<file path="src/rtl/sp_ram_arb_pkg.sv">
// sp_ram_arb_pkg: shared state type, id width helper and lock timeout default
package sp_ram_arb_pkg;
    typedef enum logic {IDLE, LOCKED} arb_state_e;
    localparam int LOCK_MAX_DEF = 16;
    function automatic int id_width(input int n);
        return (n > 1) ? $clog2(n) : 1;
    endfunction
endpackage

</file>
<file path="src/rtl/sp_ram_arbiter_rr.sv">
// rr_arbiter: combinational round-robin pick of the first request at or above ptr
module rr_arbiter #(
    parameter int NREQ = 4,
    parameter int IW = 2
) (
    input  logic [NREQ-1:0] req,
    input  logic [IW-1:0]   ptr,
    output logic [NREQ-1:0] gnt,
    output logic [IW-1:0]   idx
);
    // Scan from the farthest slot back toward ptr so the nearest request wins last
    always_comb begin
        gnt = '0;
        idx = '0;
        for (int k = NREQ - 1; k >= 0; k--) begin
            if (req[(int'(ptr) + k) % NREQ]) begin
                gnt = '0;
                gnt[(int'(ptr) + k) % NREQ] = 1'b1;
                idx = IW'((int'(ptr) + k) % NREQ);
            end
        end
    end
endmodule

</file>
<file path="src/rtl/sp_ram_arbiter.sv">
// sp_ram_arbiter: round-robin sharing of one write-first RAM port with atomic lock
module sp_ram_arbiter
    import sp_ram_arb_pkg::*;
#(
    parameter int NREQ = 4,
    parameter int DW = 8,
    parameter int WORDS = 256,
    parameter int LOCK_MAX = LOCK_MAX_DEF,
    localparam int AW = $clog2(WORDS),
    localparam int IW = id_width(NREQ)
) (
    input  logic                 clk,
    input  logic                 rst,
    input  logic [NREQ-1:0]      req_valid,
    output logic [NREQ-1:0]      req_ready,
    input  logic [NREQ-1:0]      req_we,
    input  logic [NREQ-1:0]      req_lock,
    input  logic [NREQ*AW-1:0]   req_addr,
    input  logic [NREQ*DW-1:0]   req_din,
    output logic                 rsp_valid,
    output logic [IW-1:0]        rsp_id,
    output logic                 rsp_we,
    output logic [DW-1:0]        rsp_data,
    output logic                 lock_abort,
    output logic [AW-1:0]        ram_addr,
    output logic                 ram_we,
    output logic [DW-1:0]        ram_din,
    input  logic [DW-1:0]        ram_qout
);
    localparam int CW = $clog2(LOCK_MAX + 1);

    arb_state_e      state_q;
    logic [IW-1:0]   rr_ptr_q, rr_ptr_d, lock_owner_q, g, arb_idx;
    logic [CW-1:0]   lock_cnt_q;
    logic [NREQ-1:0] arb_gnt;
    logic            rsp_valid_q, rsp_we_q, lock_abort_q, accept, unlock, timeout;
    logic [IW-1:0]   rsp_id_q;

    rr_arbiter #(.NREQ(NREQ), .IW(IW)) u_rr (
        .req(req_valid),
        .ptr(rr_ptr_q),
        .gnt(arb_gnt),
        .idx(arb_idx)
    );

    // Grant selection and direct RAM drive; nothing is granted while reset is held
    always_comb begin
        g         = (state_q == LOCKED) ? lock_owner_q : arb_idx;
        req_ready = rst ? '0 : (state_q == LOCKED) ? (req_valid & (NREQ'(1) << lock_owner_q)) : arb_gnt;
        accept    = |req_ready;
        ram_addr  = accept ? req_addr[int'(g)*AW +: AW] : '0;
        ram_din   = accept ? req_din[int'(g)*DW +: DW] : '0;
        ram_we    = accept & req_we[g];
        rr_ptr_d  = (g == IW'(NREQ - 1)) ? '0 : g + 1'b1;
        unlock    = accept & ~req_lock[g];
        timeout   = lock_cnt_q == CW'(LOCK_MAX - 1);
    end

    // Arbitration state, lock timer and one-cycle response pipeline
    always_ff @(posedge clk or posedge rst) begin
        if (rst) begin
            state_q      <= IDLE;
            rr_ptr_q     <= '0;
            lock_owner_q <= '0;
            lock_cnt_q   <= '0;
            rsp_valid_q  <= 1'b0;
            rsp_id_q     <= '0;
            rsp_we_q     <= 1'b0;
            lock_abort_q <= 1'b0;
        end else begin
            rsp_valid_q  <= accept;
            rsp_we_q     <= ram_we;
            lock_abort_q <= 1'b0;
            if (accept) rsp_id_q <= g;
            if (state_q == IDLE) begin
                if (accept) begin
                    rr_ptr_q <= rr_ptr_d;
                    if (req_lock[g]) begin
                        state_q      <= LOCKED;
                        lock_owner_q <= g;
                        lock_cnt_q   <= '0;
                    end
                end
            end else begin
                lock_cnt_q <= lock_cnt_q + 1'b1;
                if (unlock || timeout) begin
                    state_q      <= IDLE;
                    rr_ptr_q     <= rr_ptr_d;
                    lock_abort_q <= ~unlock;
                end
            end
        end
    end

    assign rsp_valid  = rsp_valid_q;
    assign rsp_id     = rsp_id_q;
    assign rsp_we     = rsp_we_q;
    assign lock_abort = lock_abort_q;
    assign rsp_data   = ram_qout;
endmodule

</file>
<file path="config.mk">
export PLATFORM = ihp-sg13g2
export DESIGN_NAME = sp_ram_arbiter
export DESIGN_NICKNAME = d
export VERILOG_FILES = /design/src/rtl/sp_ram_arb_pkg.sv /design/src/rtl/sp_ram_arbiter_rr.sv /design/src/rtl/sp_ram_arbiter.sv
export SDC_FILE = /design/constraint.sdc
export NUM_CORES = 1
export LEC_CHECK = 0
export BUFFER_PORTS_ARGS = -buffer_cell sg13g2_buf_2
export CAP_MARGIN = 25
export CORE_ASPECT_RATIO = 1.25
export CORE_MARGIN = 18
export CORE_UTILIZATION = 35
export DETAILED_ROUTE_END_ITERATION = 10
export GPL_ROUTABILITY_DRIVEN = 0
export PLACE_DENSITY = 0.74
export SLEW_MARGIN = 20
export SYNTH_ARGS = -nofsm -noshare
export SYNTH_HDL_FRONTEND = slang
export SYNTH_SLANG_ARGS = --single-unit
</file>
<file path="constraint.sdc">
create_clock -name clk -period 2.5 [get_ports clk]
set_input_delay 0.75 -clock clk [delete_from_list [all_inputs] [get_ports clk]]
set_output_delay 0.75 -clock clk [all_outputs]
set_load 0.005 [all_outputs]
</file>
==> flow_summary_export.csv, run 1 <==
group,metric,value,unit
floorplan,io_pins,120,
timing,worst_slack,-22.88,ps
floorplan,die_h,136.0,um
timing,grt_setup_unrepaired,"true",
timing,drv_fanout,0,
power,total_power,2.019,mW
timing,clock_skew,3.498,ps
floorplan,core_area,7831,um^2
timing,period_share,1.009,
timing,finalSetupViolations,10,
logic_synthesis,ys_seq_area_frac,0.2623,
critical_path,path_class,"in -> out",
cts,tritoncts.num_buffers,5,
finish,fin_area,4124,um^2
finish,area_growth,47.21,%
routing,vias,1805,
power,clock_power_share,0.065,
critical_path,cpLargestDelayFamily,"compound AO/OA/AOI/OAI gates",
logic_synthesis,syn-instance-count,188,
timing,max_slew_margin,0.8601,
critical_path,critPathMaxStageDelay,210,ps
logic_synthesis,netlist_area,2801,um^2
power,pwr-share-seq,0.273,
finish,regArea,734.8,um^2
cts,cts_tree,"done",
cts,cts-root-buf,"buf_4",
finish,layout_common_cells,"106 x buf_2, 27 x buf_1, 17 x inv_1",
cts,h-tree-depth,2,
routing,totalWireLength,8207,um
global_route,grt_antenna_before_repair,0,
routing,drc,0,
timing,finalCriticalPeriod,2523,ps
global_route,track_usage,0.06969,
finish,num_antenna_cells,0,
finish,drive_gt1_frac,0.4088,
critical_path,critPathLaunchType,"input pin",
logic_synthesis,synth_top_area_cell,"dfrbpq_1",
critical_path,cp_num_buf_inv,4,
cts,clockBufferDepth,2,
power,p_comb_frac,0.661,
global_route,grt_pass1_vias,1816,
logic_synthesis,synth.distinct_cells,28,
flow_run,drv_cap,0,
floorplan,taps,0,
logic_synthesis,avgSynthCellArea,14.90,um^2
routing,viasPerCell,5.676,
critical_path,slowest_stage,"o21ai_1",
timing,worst_pin_slew,350.9,ps
power,vdd_ir_drop_max,6427,uV
routing,wl_metal2,4284,um
finish,final_common_cell,"buf_2",
finish,layout.nets,405,
placed_design,placed_cell_area,3857,um^2
floorplan,dieArea,15780,um^2
critical_path,cp_common_cell,"buf_2",
routing,top_layer,"Metal4",
worst_hold_path,hold_path_class,"reg -> reg",
floorplan,initial_core_util,0.3577,
routing,detail_route.iter0.violations,140,
logic_synthesis,ys_dominant_reg_cell,"dfrbpq_1",
placed_design,hpwl,6899,um
logic_synthesis,ys_seq_elements,15,
power,p_sw,0.6671,mW
power,p_int,1.352,mW
placed_design,io_buffers,103,
floorplan,die_w,116.0,um
logic_synthesis,netlist.area_leader.share,0.2623,
timing,timing.fmax,396.4,MHz
critical_path,crit_fanout,8,
routing,first_pass_iters,4,
finish,multi_input_area,1813,um^2
global_route,grt_max_degree,9,
cts,clock_latency,180,ps
cts,cts_hold_buf,0,
finish,fillers,477,
routing,routedWlPerCell,25.81,um
cts,path_clk_slew,30,ps
logic_synthesis,ys_warn_count,1,
critical_path,cp.arrival,1770,ps
global_route,grt_pass1_wl,12140,um
logic_synthesis,synth_area_leaders,"dfrbpq_1 26%, mux4_1 18%, mux2_1 8.4%",
critical_path,crit_chain,"buf_2, nor2_1, a21o_1, a221oi_1, o21ai_1, nor2_2, inv_2, buf_8, and2_1, buf_2",
timing,hold_violations,0,
routing,dr_wl_metal4,292,um
timing,whs,323.8,ps
critical_path,required,1750,ps
routing,wl_metal3,3630,um
power,p_sw_frac,0.3304,
power,power.density,489.6,nW/um^2
timing,slew_violations,0,
global_route,grt_overflow,0,
logic_synthesis,syn-num-nets,274,
critical_path,end_kind,"output pin",
power,p_leak,255.5,nW
cts,clock_sinks,15,
run_status,status,"finished, violations left",
run_status,violations,"setup timing",
routing,final_antenna_net_count,0,
floorplan,num_rows,26,
## per-layer routing
layer / track usage / up-vias
Metal4: 0.0003148 / 0
Metal1: - / 953
Metal3: 0.1082 / 63
Metal5: 0 / -
Metal2: 0.1816 / 789
## area by class of cell
cell class	count	area share
clock buffers	5	0.01760
inverters	18	0.02464
clock inverters	1	0.001320
multi-input cells	136	0.4395
repair buffers	143	0.3388
flip-flops and latches	15	0.1782
## cells in the mapped netlist, types with 2 or more instances
| cell | n |
|---|---|
| nand3_1 | 12 |
| a21o_1 | 3 |
| buf_4 | 3 |
| a221oi_1 | 6 |
| nand2b_1 | 4 |
| nand2_1 | 9 |
| inv_2 | 2 |
| xor2_1 | 4 |
| dfrbpq_1 | 15 |
| a22oi_1 | 8 |
| nand4_1 | 3 |
| o21ai_1 | 15 |
| buf_1 | 11 |
| nor3_1 | 4 |
| nor2_2 | 2 |
| a21oi_1 | 2 |
| mux4_1 | 13 |
| and3_1 | 2 |
| or2_1 | 2 |
| mux2_1 | 13 |
| and2_1 | 14 |
| inv_1 | 16 |
| buf_2 | 5 |
| nor2b_1 | 2 |
| nor2_1 | 15 |
## power groups by stage
stage | clock network (mW) | registers, mW | logic, mW
after CTS | 0.136 | 0.550 | 1.29
after detailed placement | 0 | 0.554 | 1.23
after global routing | 0.145 | 0.564 | 1.44
after global placement | 0 | 0.553 | 1.21
final | 0.132 | 0.551 | 1.34
after floorplan | 0 | 0.520 | 0.887
## state kept, by name, indices dropped and copies added, names as in the netlist
register and flops:
lock_cnt_q 5, lock_owner_q 2, rr_ptr_q 2, rsp_id 2
lock_abort 1, rsp_valid 1, rsp_we 1, state_q 1
## worst register-to-register path, delay by kind of cell, from the launching register on
kind                   cells  stage delay, ps
DFF                        1             260
buffers and inverters      3             400
and+or+nand+nor            2             180
AOI/OAI and AO/OA          3             580
muxes                      2             370
## logic make-up (layout without fill, tap and decap cells)
kind of cell	count (synthesis)	in the layout	share of synthesized area
AND/OR/NAND/NOR	70	70	0.2183
AO/OA/AOI/OAI	35	35	0.1359
multiplexers	26	26	0.2610
buffers and inverters	37	167	0.09651
XOR/XNOR	5	5	0.02591
flip-flops	15	15	0.2623
## timing repair
| action | 4_1_cts | 5_1_grt |
|---|---|---|
| resized for setup | 6 | 12 |
| hold endpoints to repair | 0 | 0 |
| setup buffers | 7 | 4 |
| pin swaps | 7 | 19 |
| endpoints found under the setup margin | 17 | 18 |
## path summary, 6_finish.rpt
| check | from | end | slack (ps) | cells after the start |
|---|---|---|---|---|
| min in group asynchronous | rst | rsp_id[1] | 1130 | 3 |
| max in group asynchronous | rst | rsp_id[0] | 1090 | 4 |
| max | req_valid[1] | ram_addr[2] | -20 | 10 |
| min reg2reg | rsp_id[0] | rsp_id[0] | 320 | 1 |
| min | rsp_id[0] | rsp_id[0] | 320 | 1 |
| max reg2reg | rr_ptr_q[1] | lock_owner_q[0] | 600 | 10 |
## per-stage QoR
stage	instances	utilization	setup slack [ps]	TNS [ps]
final	318	0.5266	-22.88	-103.1
after global routing	318	0.5266	-83.60	-923.3
after CTS	316	0.5148	7.836	0
after detailed placement	304	0.4926	-62.44	-617.2
after global placement	304	0.4926	-36.22	-380.2
after floorplan	188	-	49.26	0
Power figures use the tool's default switching activity.
==> inputs of run 2 (changes only) <==
--- a/config.mk
+++ b/config.mk
@@ -7,7 +7,7 @@
 export LEC_CHECK = 0
 export BUFFER_PORTS_ARGS = -buffer_cell sg13g2_buf_2
 export CAP_MARGIN = 25
-export CORE_ASPECT_RATIO = 1.25
+export CORE_ASPECT_RATIO = 1.5
 export CORE_MARGIN = 18
 export CORE_UTILIZATION = 35
 export DETAILED_ROUTE_END_ITERATION = 10
==> flow_summary_export.csv, run 2 (same netlist as run 1, synthesis figures left out) <==
group,metric,value,unit
cts,h-tree-depth,2,
critical_path,path_class,"in -> out",
floorplan,taps,0,
routing,wl_metal2,5030,um
cts,clock_latency,190,ps
timing,grt_setup_unrepaired,"true",
finish,layout_common_cells,"108 x buf_2, 47 x buf_1, 17 x inv_1",
timing,whs,315.3,ps
global_route,grt_antenna_before_repair,0,
timing,worst_pin_slew,356.9,ps
timing,hold_violations,0,
routing,drc,0,
run_status,status,"finished, violations left",
cts,cts_tree,"done",
critical_path,critPathMaxStageDelay,230,ps
floorplan,io_pins,120,
global_route,grt_overflow,0,
finish,largest_reg_flops,5,
worst_hold_path,hold_path_class,"reg -> reg",
finish,layout.nets,430,
global_route,track_usage,0.07572,
routing,first_pass_iters,4,
timing,max_slew_margin,0.8576,
critical_path,crit_chain,"buf_16, nor2b_2, a221oi_1, buf_1, buf_1, a221oi_1, buf_8, buf_4, mux4_1, and2_1, buf_2",
placed_design,placed_cells,306,
timing,finalSetupViolations,15,
cts,clockBufferDepth,2,
floorplan,num_rows,28,
routing,dr_wl_metal4,344,um
critical_path,reg2reg_from,"rr_ptr_q[1]",
placed_design,io_buffers,103,
floorplan,die_w,109.1,um
critical_path,required,1750,ps
critical_path,crit_fanout,5,
cts,cts-root-buf,"buf_4",
timing,clock_skew,7.767,ps
finish,final_common_cell,"buf_2",
critical_path,critPathLaunchType,"input pin",
finish,area_growth,56.48,%
finish,drive_gt1_frac,0.3878,
routing,wl_metal3,3365,um
critical_path,end_kind,"output pin",
routing,detail_route.iter0.violations,132,
routing,final_antenna_net_count,0,
timing,slew_violations,0,
routing,vias,1927,
routing,totalWireLength,8741,um
run_status,violations,"setup timing",
cts,path_clk_slew,30,ps
timing,finalCriticalPeriod,2651,ps
floorplan,dieArea,15870,um^2
finish,top_register,"lock_cnt_q",
cts,clock_sinks,15,
finish,post-route-util,0.5714,
floorplan,core_area,7671,um^2
floorplan,die_h,145.6,um
timing,drv_fanout,0,
routing,viasPerCell,5.618,
power,power.density,488.8,nW/um^2
critical_path,slowest_stage,"a221oi_1",
worst_hold_path,hold_start,"rsp_id[0]",
routing,routedWlPerCell,25.48,um
finish,final_cells,343,
critical_path,cp.arrival,1900,ps
floorplan,initial_core_util,0.3652,
timing,worst_slack,-150.5,ps
power,p_leak,237.8,nW
cts,cts_hold_buf,0,
cts,tritoncts.num_buffers,5,
placed_design,hpwl,7104,um
finish,fillers,439,
critical_path,worstSetupStartpoint,"req_valid[2]",
finish,num_antenna_cells,0,
global_route,grt_pass1_wl,13260,um
global_route,grt_max_degree,9,
timing,timing.fmax,377.3,MHz
global_route,grt_pass1_vias,1866,
power,vdd_ir_drop_max,4960,uV
timing,period_share,1.060,
flow_run,drv_cap,0,
run 2: changes by cell type in the layout (fill, tap and decap cells not counted):
| cell | delta |
|---|---|
| buf_1 | +20 |
| buf_2 | +2 |
| buf_16 | +2 |
| buf_4 | +1 |
| nand2b_2 | -1 |
| nand2_2 | -1 |
| nand2b_1 | +1 |
| nand2_1 | +1 |
run 2: layer usage:
layer / part of all wire / global-route usage / vias to the layer above
Metal3: 0.38 / 0.1019 / 68
Metal2: 0.58 / 0.2167 / 854
Metal5: 0 / 0 / -
Metal4: 0.039 / 0 / 0
Metal1: - / - / 1005
run 2: final timing paths:
check	depth (start not counted)	endpoint	slack [ps]
worst max-delay path	11	ram_din[6]	-150
worst min-delay path	1	rsp_id[0]	320
worst min register to register	1	rsp_id[0]	320
min in group asynchronous	3	rsp_id[1]	1100
max in group asynchronous	4	rr_ptr_q[1]	1110
worst max register to register	25	lock_owner_q[1]	240
run 2: cell type report:
cell class              instances  area, um^2  share of cell area
inverters                      18       101.6             0.02318
multi-input cells             136        1804              0.4114
repair buffers                168        1666              0.3800
flip-flops and latches         15       734.8              0.1676
clock buffers                   5       72.58             0.01656
clock inverters                 1       5.443            0.001242
run 2: power breakdown:
| group | internal, mW | total [mW] | switching [mW] |
|---|---|---|---|
| combinational | 0.894 | 1.46 | 0.568 |
| sequential | 0.472 | 0.550 | 0.0776 |
| clock | 0.0743 | 0.131 | 0.0564 |
run 2: repair_timing:
| item | 4_1_cts | 5_1_grt |
|---|---|---|
| resized for setup | 3 | 12 |
| endpoints found under the setup margin | 13 | 18 |
| endpoints found under the hold margin | 0 | 0 |
| setup buffers | 25 | 9 |
| pin swaps | 7 | 10 |
run 2: critical path: cells and delay by family:
kind,cells,cell delay [ps]
AOI/OAI and AO/OA,2,320
and+or+nand+nor,2,170
muxes,1,120
buffers and inverters,6,530
run 2: per-stage QoR:
step | total power [mW] | instance area, um^2 | setup slack [ps] | TNS, ps
CTS | 2.101 | 4291 | -4.987 | -6.628
global placement | 1.889 | 3972 | -42.52 | -274.6
detailed placement | 1.914 | 3972 | -60.78 | -471.9
global route | 2.278 | 4384 | -224.7 | -2916
floorplan | 1.407 | 2801 | 49.26 | 0
finish | 2.143 | 4384 | -150.5 | -1644
==> inputs of run 3 (changes only) <==
--- a/config.mk
+++ b/config.mk
@@ -13,6 +13,7 @@
 export DETAILED_ROUTE_END_ITERATION = 10
 export GPL_ROUTABILITY_DRIVEN = 0
 export PLACE_DENSITY = 0.74
+export RECOVER_POWER = 100
 export SLEW_MARGIN = 20
 export SYNTH_ARGS = -nofsm -noshare
 export SYNTH_HDL_FRONTEND = slang
==> flow_summary_export.csv, run 3 (same netlist as run 1, synthesis figures left out) <==
group,metric,value,unit
run_status,status,"finished, violations left",
run_status,violations,"setup timing",
timing,hold_violations,0,
cts,clock_latency,190,ps
finish,top_register,"lock_cnt_q",
routing,final_antenna_net_count,0,
finish,area_growth,56.02,%
routing,viasPerCell,5.618,
critical_path,reg2reg_from,"rr_ptr_q[1]",
routing,wl_metal2,4996,um
routing,detail_route.iter0.violations,144,
placed_design,io_buffers,103,
floorplan,die_h,145.6,um
timing,finalCriticalPeriod,2653,ps
finish,final_cells,343,
floorplan,die_w,109.1,um
floorplan,io_pins,120,
cts,cts_hold_buf,0,
global_route,grt_pass1_wl,13260,um
timing,clock_skew,7.736,ps
global_route,grt_overflow,0,
finish,layout_common_cells,"101 x buf_2, 54 x buf_1, 17 x inv_1",
floorplan,initial_core_util,0.3652,
finish,fillers,439,
critical_path,worstSetupStartpoint,"req_valid[2]",
placed_design,placed_cells,306,
global_route,grt_antenna_before_repair,0,
cts,h-tree-depth,2,
routing,totalWireLength,8737,um
routing,first_pass_iters,4,
timing,timing.fmax,376.9,MHz
floorplan,num_rows,28,
critical_path,crit_fanout,5,
critical_path,crit_chain,"buf_16, nor2b_2, a221oi_1, buf_1, buf_1, a221oi_1, buf_8, buf_4, mux4_1, and2_1, buf_2",
timing,worst_slack,-153.4,ps
cts,path_clk_slew,30,ps
cts,clock_sinks,15,
timing,finalSetupViolations,17,
timing,slew_violations,0,
routing,vias,1927,
critical_path,slowest_stage,"a221oi_1",
critical_path,rr_worst_depth,25,
critical_path,crit_end,"ram_din[6]",
cts,cts-root-buf,"buf_4",
global_route,grt_max_degree,9,
timing,grt_setup_unrepaired,"true",
critical_path,r2r_end,"lock_owner_q[1]",
flow_run,drv_cap,0,
critical_path,required,1750,ps
power,vdd_ir_drop_max,4957,uV
routing,routedWlPerCell,25.47,um
floorplan,core_area,7671,um^2
critical_path,end_kind,"output pin",
finish,layout.nets,430,
critical_path,critPathLaunchType,"input pin",
timing,max_slew_margin,0.8559,
finish,num_antenna_cells,0,
floorplan,dieArea,15870,um^2
timing,period_share,1.061,
critical_path,critPathMaxStageDelay,230,ps
critical_path,cp.arrival,1900,ps
cts,tritoncts.num_buffers,5,
timing,finalSetupTns,-1733,ps
routing,wl_metal3,3356,um
finish,drive_gt1_frac,0.3673,
global_route,grt_pass1_vias,1866,
worst_hold_path,hold_path_class,"reg -> reg",
global_route,track_usage,0.07572,
power,p_leak,237.7,nW
power,power.density,488.7,nW/um^2
cts,clockBufferDepth,2,
routing,dr_wl_metal4,384,um
cts,cts_tree,"done",
floorplan,taps,0,
critical_path,r2r_slack,250,ps
finish,post-route-util,0.5698,
timing,drv_fanout,0,
critical_path,path_class,"in -> out",
routing,drc,0,
finish,largest_reg_flops,5,
placed_design,hpwl,7104,um
placed_design,place_ws,-60.78,ps
finish,final_common_cell,"buf_2",
timing,worst_pin_slew,361.4,ps
[run 3: cell types whose count changed in the layout (fill, tap and decap cells not counted)]
| cell | before | now |
|---|---|---|
| buf_1 | 47 | 54 |
| buf_2 | 108 | 101 |
[run 3: timing repair]
item,in CTS,in global routing
pin swaps,7,10
gates resized for setup,3,12
setup buffers,25,9
endpoints found under the setup margin,13,18
[run 3: area by class of cell]
class / instances / area (um^2) / area share
clock inverters: 1 / 5.443 / 0.001245
clock buffers: 5 / 72.58 / 0.01660
repair buffers: 168 / 1653 / 0.3782
inverters: 18 / 101.6 / 0.02325
flip-flops and latches: 15 / 734.8 / 0.1681
multi-input cells: 136 / 1804 / 0.4126
[run 3: how the worst min path moves through the flow]
stage          cells after the start          start       endpoint
6_report                           1      rsp_id[0]      rsp_id[0]
5_1_grt                            1      rsp_id[0]      rsp_id[0]
4_1_cts                            1      rsp_id[1]      rsp_id[1]
3_5_place_dp                       1      rsp_id[1]      rsp_id[1]
3_3_place_gp                       1      rsp_id[1]      rsp_id[1]
2_1_floorplan                      2  lock_cnt_q[3]  lock_cnt_q[3]
[run 3: metal layers]
layer,GRT usage,part of all wire,up-vias
Metal3,0.1019,0.38,76
Metal2,0.2167,0.57,846
Metal4,0,0.044,0
Metal5,0,0,-
Metal1,-,-,1005
[run 3: where the power goes]
part | switching [mW] | internal (mW) | total, mW
Clock | 0.0569 | 0.0743 | 0.131
Combinational | 0.569 | 0.887 | 1.46
Sequential | 0.0762 | 0.472 | 0.548
[run 3: worst max-delay path: cells and delay by family]
kind                   cells  cell delay [ps]
multiplexers               1              120
AND/OR/NAND/NOR            2              170
buffers and inverters      6              530
AO/OA/AOI/OAI              2              330
[run 3: metrics by stage]
step	power, mW	hold WS [ps]	instance area [um^2]
detailed placement	1.914	302.1	3972
floorplan	1.407	293.6	2801
finish	2.136	313.8	4371
global placement	1.889	301.8	3972
CTS	2.101	314.2	4291
global route	2.271	324.7	4371
